<file path="config.mk">
export PLATFORM = ihp-sg13g2
export DESIGN_NAME = bcd_countdown
export DESIGN_NICKNAME = d
export VERILOG_FILES = /design/src/rtl/bcd_countdown.sv
export SDC_FILE = /design/constraint.sdc
export NUM_CORES = 1
export LEC_CHECK = 0
export ABC_CLOCK_PERIOD_IN_PS = 1250
export BUFFER_PORTS_ARGS = -buffer_cell sg13g2_buf_1
export CAP_MARGIN = 10
export CORE_AREA = 20 20 83 86
export DETAILED_ROUTE_END_ITERATION = 7
export DIE_AREA = 0 0 103 106
export PLACE_DENSITY_LB_ADDON = 0.15
export SETUP_SLACK_MARGIN = 0.3
export SKIP_LAST_GASP = 1
export SLEW_MARGIN = 25
export SYNTH_ARGS = -nofsm -noshare
export SYNTH_HDL_FRONTEND = slang
export SYNTH_SLANG_ARGS = --single-unit
</file>
<file path="constraint.sdc">
create_clock -name clk -period 1.25 [get_ports clk]
set_input_delay 0.3125 -clock clk [delete_from_list [all_inputs] [get_ports clk]]
set_output_delay 0.3125 -clock clk [all_outputs]
set_load 0.05 [all_outputs]
</file>
<file path="src/rtl/bcd_countdown.sv">
// Two-digit BCD down-counter (99..00) with preset load, start/stop control,
// per-tick decrement, a one-cycle done pulse and optional auto-reload.
module bcd_countdown #(
  parameter bit RELOAD = 1'b0
) (
  input  logic       clk,
  input  logic       reset,        // asynchronous, active-low
  input  logic       load,
  input  logic [3:0] preset_tens,
  input  logic [3:0] preset_ones,
  input  logic       start,
  input  logic       stop,
  input  logic       en,
  output logic [3:0] tens,
  output logic [3:0] ones,
  output logic       running,
  output logic       done
);

  typedef enum logic [1:0] {StIdle, StRun, StDone} state_e;

  state_e     state_q, state_d;
  logic [3:0] tens_q, tens_d;
  logic [3:0] ones_q, ones_d;
  logic [3:0] pre_t_q, pre_t_d;
  logic [3:0] pre_o_q, pre_o_d;

  logic [3:0] load_t, load_o;
  logic [3:0] dec_t, dec_o;
  logic       cnt_zero, cnt_one, pre_zero;

  // Out-of-range BCD digits saturate to 9 so only 0-9 ever reach the display.
  function automatic logic [3:0] clamp_digit(input logic [3:0] d);
    return (d > 4'd9) ? 4'd9 : d;
  endfunction

  // Clamped preset digits and count/preset decode flags.
  always_comb begin
    load_t   = clamp_digit(preset_tens);
    load_o   = clamp_digit(preset_ones);
    cnt_zero = (tens_q == 4'd0) && (ones_q == 4'd0);
    cnt_one  = (tens_q == 4'd0) && (ones_q == 4'd1);
    pre_zero = (pre_t_q == 4'd0) && (pre_o_q == 4'd0);
  end

  // BCD decrement with borrow from tens; saturates at 00.
  always_comb begin
    dec_t = tens_q;
    dec_o = ones_q;
    if (ones_q != 4'd0) begin
      dec_o = ones_q - 4'd1;
    end else if (tens_q != 4'd0) begin
      dec_o = 4'd9;
      dec_t = tens_q - 4'd1;
    end
  end

  // State register.
  always_ff @(posedge clk or negedge reset) begin
    if (!reset) begin
      state_q <= StIdle;
    end else begin
      state_q <= state_d;
    end
  end

  // Next-state logic; priority is load > stop > start > en.
  always_comb begin
    state_d = state_q;
    unique case (state_q)
      StIdle: begin
        if (!load && !stop && start && !cnt_zero) begin
          state_d = StRun;
        end
      end
      StRun: begin
        if (load || stop) begin
          state_d = StIdle;
        end else if (en && cnt_one) begin
          state_d = StDone;
        end
      end
      StDone: begin
        if (load) begin
          state_d = StIdle;
        end else if (RELOAD && !pre_zero) begin
          state_d = StRun;
        end else begin
          state_d = StIdle;
        end
      end
      default: state_d = StIdle;
    endcase
  end

  // Count and preset registers.
  always_ff @(posedge clk or negedge reset) begin
    if (!reset) begin
      tens_q  <= 4'd0;
      ones_q  <= 4'd0;
      pre_t_q <= 4'd0;
      pre_o_q <= 4'd0;
    end else begin
      tens_q  <= tens_d;
      ones_q  <= ones_d;
      pre_t_q <= pre_t_d;
      pre_o_q <= pre_o_d;
    end
  end

  // Datapath next values: load in any state, decrement only in RUN, reload from DONE.
  always_comb begin
    tens_d  = tens_q;
    ones_d  = ones_q;
    pre_t_d = pre_t_q;
    pre_o_d = pre_o_q;
    if (load) begin
      tens_d  = load_t;
      ones_d  = load_o;
      pre_t_d = load_t;
      pre_o_d = load_o;
    end else begin
      unique case (state_q)
        StRun: begin
          // start is a no-op in RUN, so it does not mask the tick.
          if (!stop && en && !cnt_zero) begin
            tens_d = dec_t;
            ones_d = dec_o;
          end
        end
        StDone: begin
          if (RELOAD && !pre_zero) begin
            tens_d = pre_t_q;
            ones_d = pre_o_q;
          end
        end
        default: ;
      endcase
    end
  end

  // Outputs decoded from registers only; no input-to-output path.
  always_comb begin
    tens    = tens_q;
    ones    = ones_q;
    running = (state_q == StRun);
    done    = (state_q == StDone);
  end

endmodule

</file>
==> results of run 1 <==
## power breakdown
group / total (mW) / internal (mW) / switching (mW)
clock: 0.129 / 0.0568 / 0.0723
combinational: 0.156 / 0.0647 / 0.0917
sequential: 0.484 / 0.462 / 0.0224
## layout by cell type (no fill, tap or decap)
cell type | netlist | routed
nand3_1 | 4 | 4
nor2_1 | 4 | 4
nand2b_1 | 5 | 5
or4_1 | 2 | 2
o21ai_1 | 8 | 8
mux2_1 | 4 | 4
or2_2 | 0 | 1
a22oi_1 | 3 | 3
nand3b_1 | 3 | 3
buf_8 | 0 | 2
nand2_1 | 4 | 3
nand2_2 | 0 | 1
dfrbpq_1 | 10 | 2
nor2b_2 | 0 | 1
or2_1 | 3 | 2
dfrbpq_2 | 0 | 8
buf_2 | 0 | 9
or3_2 | 0 | 1
nor2b_1 | 12 | 11
nor3_2 | 0 | 1
nor3_1 | 2 | 1
buf_1 | 2 | 28
nor4_2 | 2 | 3
nor4_1 | 4 | 3
## registers in the layout, summed over array words and instances, names as in the netlist
signal   cells
state_q      2
ones         4
tens         4
## metrics by stage
stage               setup WS (ns)  instance area [um2]  cells
floorplan                   0.207                 1220     75
global placement            0.108                 1360     98
detailed placement         0.0807                 1360     98
CTS                         0.269                 1460    108
global route                0.248                 1500    110
finish                      0.302                 1500    110
## area by class of cell
type | instances | area, um2
multi-input combinational | 61 | 668
sequential | 10 | 504
fill | 258 | 2270
timing repair buffer | 35 | 298
clock buffer | 4 | 34.5
## cells by family (layout without fill, tap and decap cells)
group | after synthesis | in the layout | synth area share
muxes | 4 | 4 | 0.0619
AOI/OAI and AO/OA | 11 | 11 | 0.0897
buffers and inverters | 4 | 39 | 0.0372
DFF | 10 | 10 | 0.418
and+or+nand+nor | 46 | 46 | 0.393
## path summary, 6_finish.rpt
path	startpoint	end	slack, ns	cells past startpoint
min reg2reg	state_q[0]	state_q[0]	0.36	2
min	start	state_q[0]	0.31	3
max reg2reg	ones[3]	tens[3]	0.31	5
max in group asynchronous	reset	ones[0]	0.60	2
min in group asynchronous	reset	tens[0]	0.48	1
max	state_q[1]	done	0.30	2
## per-layer routing
layer	share of wire	GRT usage
Metal2	0.58	0.0855
Metal5	0	0
Metal3	0.42	0.0543
Metal4	0.0035	0
## timing repair
item / 4_1_cts / 5_1_grt
pin swaps: 4 / 1
setup buffers: 6 / 2
resized for setup: 9 / 8
setup endpoints to repair: 14 / 11
endpoints found under the hold margin: 0 / 0
## critical path, delay by kind of cell, from the launching register on
kind | cells | cell delay (ns)
buffers and inverters | 1 | 0.12
DFF | 1 | 0.21
and+or+nand+nor | 1 | 0.15
==> flow_metrics.env, run 1 <==
export IMPL_crit_type="flip-flop to primary output"
export IMPL_die_w_um=103
export IMPL_io_buffers=23
export IMPL_holdBufCountCts=0
export IMPL_power_mw=0.770
export IMPL_max_freq_ghz=1.05
export IMPL_wl_metal4_um=9
export IMPL_clockBufferDepth=2
export IMPL_fin_nets=125
export IMPL_tap_cells=0
export IMPL_crit_chain="nor2b_1 > buf_8"
export IMPL_vias_per_cell=5.55
export IMPL_std_cell_rows=16
export IMPL_vias=610
export IMPL_drc=0
export IMPL_synth_top_cells_by_count="12 x nor2b_1, 10 x dfrbpq_1, 8 x o21ai_1"
export IMPL_synthDistinctLibCells=18
export IMPL_ys_seq_elements=10
export IMPL_grt_pass1_wl_mm=3.99
export IMPL_syn_inst=75
export IMPL_hpwl_mm=2.01
export IMPL_p_leak_nw=145
export IMPL_ant_nets=0
export IMPL_fin_crit_ns=0.948
export IMPL_clk_pin_slew_worst_paths_ns=0.07
export IMPL_grt_max_degree=9
export IMPL_wirelength_metal2_mm=1.49
export IMPL_drt_pass1_iterations=4
export IMPL_core_area_mm2=0.00377
export IMPL_avgSynthCellArea_um2=15.6
export IMPL_cts_sinks=10
export IMPL_route_metal3_wl_mm=1.09
export IMPL_wire_per_inst_um=23.6
export IMPL_die_area_mm2=0.0109
export IMPL_dieHeight_um=106
export IMPL_crit_path_max_incr_delay_ns=0.21
export IMPL_hold_ws_ns=0.313
export IMPL_ys_top_cells_by_area="dfrbpq_1 42%, nor2b_1 9.3%, mux2_1 6.2%, o21ai_1 6.2%, nand2b_1 3.9%"
export IMPL_root_buffer="buf_2"
export IMPL_grt_use_total=0.0338
export IMPL_worstMarginPinSlew_ns=0.219
export IMPL_grt_overflow_total=0
export IMPL_rsz0062_at_grt="true"
export IMPL_power_per_cell_area_mw_per_mm2=512
export IMPL_htree_levels=1
export IMPL_antenna_cells=0
export IMPL_yosysMostFrequentCell="nor2b_1"
export IMPL_crit_slowest_cell="dfrbpq_1"
export IMPL_max_slew_margin_rel=0.913
export IMPL_status="completed"
export IMPL_final_layout_size_suffix_gt1_frac=0.245
export IMPL_skew_ns=0.00785
export IMPL_finish_utilization=0.399
export IMPL_antenna_found_initial=0
export IMPL_drv_cap=0
export IMPL_synth_main_ff_cell="dfrbpq_1"
export IMPL_required_ns=0.94
export IMPL_synth_area_mm2=0.00117
export IMPL_cp_max_fo=3
export IMPL_drtIter0Drc=23
export IMPL_ys_seq_area_frac=0.418
export IMPL_fin_crit_sh=0.759
export IMPL_numCtsBuffers=3
export IMPL_clk_latency_ns=0.17
export IMPL_synth_top_area_share=0.418
export IMPL_drv_fanout=0
export IMPL_cts_tree="built"
export IMPL_syn_nets=89
export IMPL_tns_ns=0
export IMPL_io_pins=24
export IMPL_setup_viol=0
export IMPL_syn_to_final_growth_pct=28.3
export IMPL_yosys_area_top_type="dfrbpq_1"
export IMPL_place_gp_congestion=0.482
export IMPL_holdCritPathClass="primary input to flip-flop"
export IMPL_drv_slew=0
export IMPL_worstPathArrival_ns=0.64
export IMPL_hold_viol_final=0
export IMPL_start_util=0.311
export IMPL_end_kind="primary output"
export IMPL_ys_warn_count=1
export IMPL_ir_drop_mv=2.75
export IMPL_grt_pass1_vias=621
export IMPL_drt_total_wl_mm=2.59
export IMPL_cp_start_kind="flip-flop"
Note: power is estimated with default switching activity, not from simulation.
==> run 2, diff against run 1 <==
- ABC_CLOCK_PERIOD_IN_PS: 1250 -> 900
- clock period: 1.25 -> 0.9 ns (I/O delays scaled with it)
==> run 2 against run 1 <==
  * The flow now finishes with violations (setup timing)
  * First-iteration DRC count is 70% lower
  * Register-to-register slack worse by 0.38 ns
  * Sequential share of layout area is 8.2 points lower
==> flow_metrics.env, run 2 (same netlist as run 1, synthesis figures left out) <==
export IMPL_place_gp_congestion=0.482
export IMPL_wl_metal4_um=31
export IMPL_worstPathArrival_ns=1.01
export IMPL_dieHeight_um=106
export IMPL_cp_top_family="simple AND/OR/NAND/NOR gates"
export IMPL_ir_drop_mv=3.22
export IMPL_antenna_cells=0
export IMPL_crit_buf_inv=0
export IMPL_required_ns=0.94
export IMPL_clockBufferDepth=2
export IMPL_crit_slowest_cell="or3_2"
export IMPL_end_kind="flip-flop"
export IMPL_crit_type="flip-flop to flip-flop"
export IMPL_cp_common_cell="or4_1"
export IMPL_fin_crit_sh=1.07
export IMPL_ff_latch_area_um2=506
export IMPL_grt_max_degree=9
export IMPL_nFillCells=218
export IMPL_max_slew_margin_rel=0.930
export IMPL_htree_levels=1
export IMPL_multi_input_area_um2=702
export IMPL_fin_nets=141
export IMPL_core_area_mm2=0.00377
export IMPL_grt_pass1_vias=696
export IMPL_grt_use_total=0.0391
export IMPL_holdBufCountCts=0
export IMPL_grt_overflow_total=0
export IMPL_clk_pin_slew_worst_paths_ns=0.06
export IMPL_final_common_cell="buf_1"
export IMPL_drtIter0Drc=7
export IMPL_start_util=0.311
export IMPL_cp_max_fo=7
export IMPL_worstMarginPinSlew_ns=0.175
export IMPL_drt_total_wl_mm=2.99
export IMPL_route_metal3_wl_mm=1.29
export IMPL_wire_per_inst_um=23.7
export IMPL_fin_crit_ns=0.967
export IMPL_cp_start_kind="flip-flop"
export IMPL_die_area_mm2=0.0109
export IMPL_std_cell_rows=16
export IMPL_drt_pass1_iterations=4
export IMPL_pre_cts_ws_ns=-0.145
export IMPL_holdCritPathClass="primary input to flip-flop"
export IMPL_root_buffer="buf_2"
export IMPL_io_buffers=23
export IMPL_vias=676
export IMPL_crit_path_max_incr_delay_ns=0.22
export IMPL_clk_latency_ns=0.16
export IMPL_tns_ns=-0.193
export IMPL_ant_nets=0
export IMPL_cts_sinks=10
export IMPL_die_w_um=103
export IMPL_io_pins=24
export IMPL_violations="setup timing"
export IMPL_antenna_found_initial=0
export IMPL_cts_tree="built"
export IMPL_hpwl_mm=2.21
export IMPL_p_leak_nw=129
export IMPL_hold_viol_final=0
export IMPL_drv_cap=0
export IMPL_max_freq_ghz=1.03
export IMPL_syn_to_final_growth_pct=70.7
export IMPL_drv_slew=0
export IMPL_placed_area_mm2=0.00148
export IMPL_status="complete, but fails checks"
export IMPL_wirelength_metal2_mm=1.67
export IMPL_drv_fanout=0
export IMPL_rsz0062_at_grt="true"
export IMPL_final_layout_size_suffix_gt1_frac=0.373
export IMPL_design_area_mm2=0.00200
export IMPL_numCtsBuffers=3
export IMPL_drc=0
export IMPL_crit_chain="or4_1 > or3_2 > or4_1 > nand3_1"
export IMPL_layout_common_cells="29 x buf_1, 11 x buf_8, 9 x nor2b_1, 9 x buf_2, 9 x dfrbpq_2"
export IMPL_skew_ns=0.00629
export IMPL_grt_pass1_wl_mm=4.50
export IMPL_worst_slack_ns=-0.0665
export IMPL_setup_viol=7
export IMPL_vias_per_cell=5.37
export IMPL_hold_ws_ns=0.248
export IMPL_tap_cells=0
export IMPL_power_per_cell_area_mw_per_mm2=620
run 2: cell count changes in the layout (fill, tap and decap cells not counted), sizes merged:
cell	previous run	this run
buf	39	55
run 2: layer usage:
metal | global-route usage | up-vias | part of all wire
Metal5 | 0 | - | 0
Metal4 | 0 | 0 | 0.010
Metal3 | 0.0616 | 6 | 0.43
Metal2 | 0.101 | 292 | 0.56
Metal1 | - | 378 | -
run 2: through the flow:
step | total power, mW | util | instances
after CTS | 1.22 | 0.499 | 123
after floorplan | 0.824 | - | 75
after global routing | 1.29 | 0.530 | 126
after global placement | 0.909 | 0.393 | 113
final | 1.24 | 0.530 | 126
after detailed placement | 0.912 | 0.393 | 113
run 2: where the power goes:
part	switching, mW	internal (mW)
clock network	0.0960	0.0788
logic	0.172	0.227
registers	0.0225	0.643
total	0.291	0.950
run 2: worst paths after layout:
check	endpoint	cells past startpoint	from	slack, ns
max	tens[1]	4	ones[1]	-0.07
min	ones[0]	3	preset_ones[0]	0.25
max in group asynchronous	state_q[0]	2	reset	0.41
min in group asynchronous	ones[3]	1	reset	0.32
max reg2reg	tens[1]	4	ones[1]	-0.07
min reg2reg	tens[0]	2	tens[0]	0.40
run 2: worst register-to-register path, stage by stage, from the launching register on:
cell,delay (ns)
dfrbpq_2,0.21
or4_1,0.20
or3_2,0.22
or4_1,0.18
nand3_1,0.04
run 2: cell type report:
class                   count  share of cell area
flip-flops and latches     10               0.253
clock buffers               4              0.0172
repair buffers             51               0.379
multi-input cells          61               0.351
run 2: what timing repair did:
item                                    in CTS  in global routing
endpoints found under the hold margin        0                  0
endpoints found under the setup margin      20                 20
resized for setup                           43                 13
setup buffers                                6                  3
pin swaps                                    4                  1
==> run 3, diff against run 2 <==
- ABC_CLOCK_PERIOD_IN_PS: 900 -> 1100
- clock period: 0.9 -> 1.1 ns (I/O delays scaled with it)
==> run 3 against run 2 <==
  * Largest power group unchanged
  * Cell area shrank 3.2%
  * Via count grew 5.9%
  * Critical endpoint is now ones[1]
  * Highest routed layer unchanged
  * Critical path depth grew 4
  * The flow now finishes without violations
  * First-iteration DRC count rose to 5.0 times the previous value
  * Clock skew decreased by 0.0015 ns
  * Worst setup slack better by 0.19 ns
==> flow_metrics.env, run 3 (same netlist as run 1, synthesis figures left out) <==
export IMPL_clockBufferDepth=2
export IMPL_die_area_mm2=0.0109
export IMPL_maxUsedRoutingLayer="Metal4"
export IMPL_cp_max_fo=3
export IMPL_root_buffer="buf_2"
export IMPL_clk_pin_slew_worst_paths_ns=0.06
export IMPL_antenna_found_initial=0
export IMPL_endpoint="ones[1]"
export IMPL_power_mw=1.01
export IMPL_grt_pass1_wl_mm=4.41
export IMPL_hold_viol_final=0
export IMPL_holdBufCountCts=0
export IMPL_vias_per_cell=5.42
export IMPL_grt_max_degree=9
export IMPL_design_area_mm2=0.00194
export IMPL_hpwl_mm=2.01
export IMPL_start_util=0.311
export IMPL_fin_crit_sh=0.888
export IMPL_rsz0062_at_grt="true"
export IMPL_ir_drop_mv=4.20
export IMPL_numCtsBuffers=3
export IMPL_cts_tree="built"
export IMPL_rr_startpoint="ones[3]"
export IMPL_wirelength_metal2_mm=1.74
export IMPL_placed_area_mm2=0.00138
export IMPL_tns_ns=0
export IMPL_grt_overflow_total=0
export IMPL_ant_nets=0
export IMPL_drt_pass1_iterations=3
export IMPL_fin_nets=147
export IMPL_tap_cells=0
export IMPL_holdCritPathClass="primary input to flip-flop"
export IMPL_crit_type="flip-flop to flip-flop"
export IMPL_die_w_um=103
export IMPL_worstPathArrival_ns=1.03
export IMPL_drtIter0Drc=35
export IMPL_multi_input_area_um2=699
export IMPL_timing_rr_end="ones[1]"
export IMPL_worstHoldStart="start"
export IMPL_final_layout_size_suffix_gt1_frac=0.364
export IMPL_grt_use_total=0.0381
export IMPL_status="completed"
export IMPL_pre_cts_ws_ns=0.0419
export IMPL_reg2reg_depth=8
export IMPL_max_freq_ghz=1.02
export IMPL_reg2reg_setup_slack_ns=0.12
export IMPL_wire_per_inst_um=22.9
export IMPL_core_area_mm2=0.00377
export IMPL_end_kind="flip-flop"
export IMPL_setup_viol=0
export IMPL_worst_slack_ns=0.123
export IMPL_finish_utilization=0.513
export IMPL_place_gp_congestion=0.490
export IMPL_skew_ns=0.00479
export IMPL_max_slew_margin_rel=0.937
export IMPL_io_buffers=23
export IMPL_vias=716
export IMPL_final_common_cell="buf_1"
export IMPL_layout_common_cells="36 x buf_1, 11 x buf_8, 10 x buf_2, 10 x dfrbpq_2"
export IMPL_required_ns=1.15
export IMPL_antenna_cells=0
export IMPL_worstMarginPinSlew_ns=0.158
export IMPL_drc=0
export IMPL_drv_cap=0
export IMPL_drt_total_wl_mm=3.03
export IMPL_ff_latch_area_um2=508
export IMPL_cts_sinks=10
export IMPL_drv_slew=0
export IMPL_p_leak_nw=130
export IMPL_io_pins=24
export IMPL_route_metal3_wl_mm=1.25
export IMPL_layout_cells_non_filler=132
export IMPL_syn_to_final_growth_pct=65.3
export IMPL_wl_metal4_um=35
export IMPL_std_cell_rows=16
export IMPL_power_per_cell_area_mw_per_mm2=520
export IMPL_fin_crit_ns=0.977
export IMPL_hold_ws_ns=0.298
export IMPL_drv_fanout=0
export IMPL_grt_pass1_vias=714
export IMPL_clk_latency_ns=0.16
export IMPL_dp_cells=102
export IMPL_htree_levels=1
export IMPL_dieHeight_um=106
export IMPL_setup_worst_path_start="ones[3]"
export IMPL_nFillCells=224
export IMPL_cp_start_kind="flip-flop"
-- run 3: cell count changes in the layout (fill, tap and decap cells not counted), sizes merged --
cell,change
buf,+6
-- run 3: layer usage --
layer / vias up / global-route usage
Metal3: 6 / 0.0606
Metal2: 321 / 0.0970
Metal4: 0 / 0
Metal5: - / 0
Metal1: 389 / -
-- run 3: what timing repair did --
item / in CTS / in global routing
resized for setup: 38 / 15
pin swaps: 6 / 5
cloned: 0 / 0
endpoints found under the hold margin: 0 / 0
setup endpoints to repair: 20 / 19
setup buffers: 16 / 10
-- run 3: worst min-delay path by stage --
| stage | slack (ns) | cells after the start | to |
|---|---|---|---|
| after floorplan | 0.33 | 2 | state_q[1] |
| after global placement | 0.32 | 2 | tens[3] |
| after detailed placement | 0.32 | 2 | tens[3] |
| after CTS | 0.29 | 3 | state_q[0] |
| after global routing | 0.30 | 3 | tens[3] |
| final | 0.30 | 3 | state_q[0] |
-- run 3: report_power, final --
part	switching [mW]	internal (mW)
registers	0.0204	0.526
logic	0.141	0.174
clock network	0.0804	0.0645
total	0.242	0.765
-- run 3: worst max-delay path: stages (launching register included) --
cell and delay, ns:
dfrbpq_2 0.20, buf_4 0.08, buf_8 0.07, buf_1 0.07, nor2_2 0.08, buf_1 0.08, nor2_1 0.03, mux2_1 0.12
mux2_1 0.12
-- run 3: layout make-up --
class                      count  share of cell area
multi-input combinational     61               0.360
sequential                    10               0.262
clock buffer                   4              0.0178
timing repair buffer          57               0.360
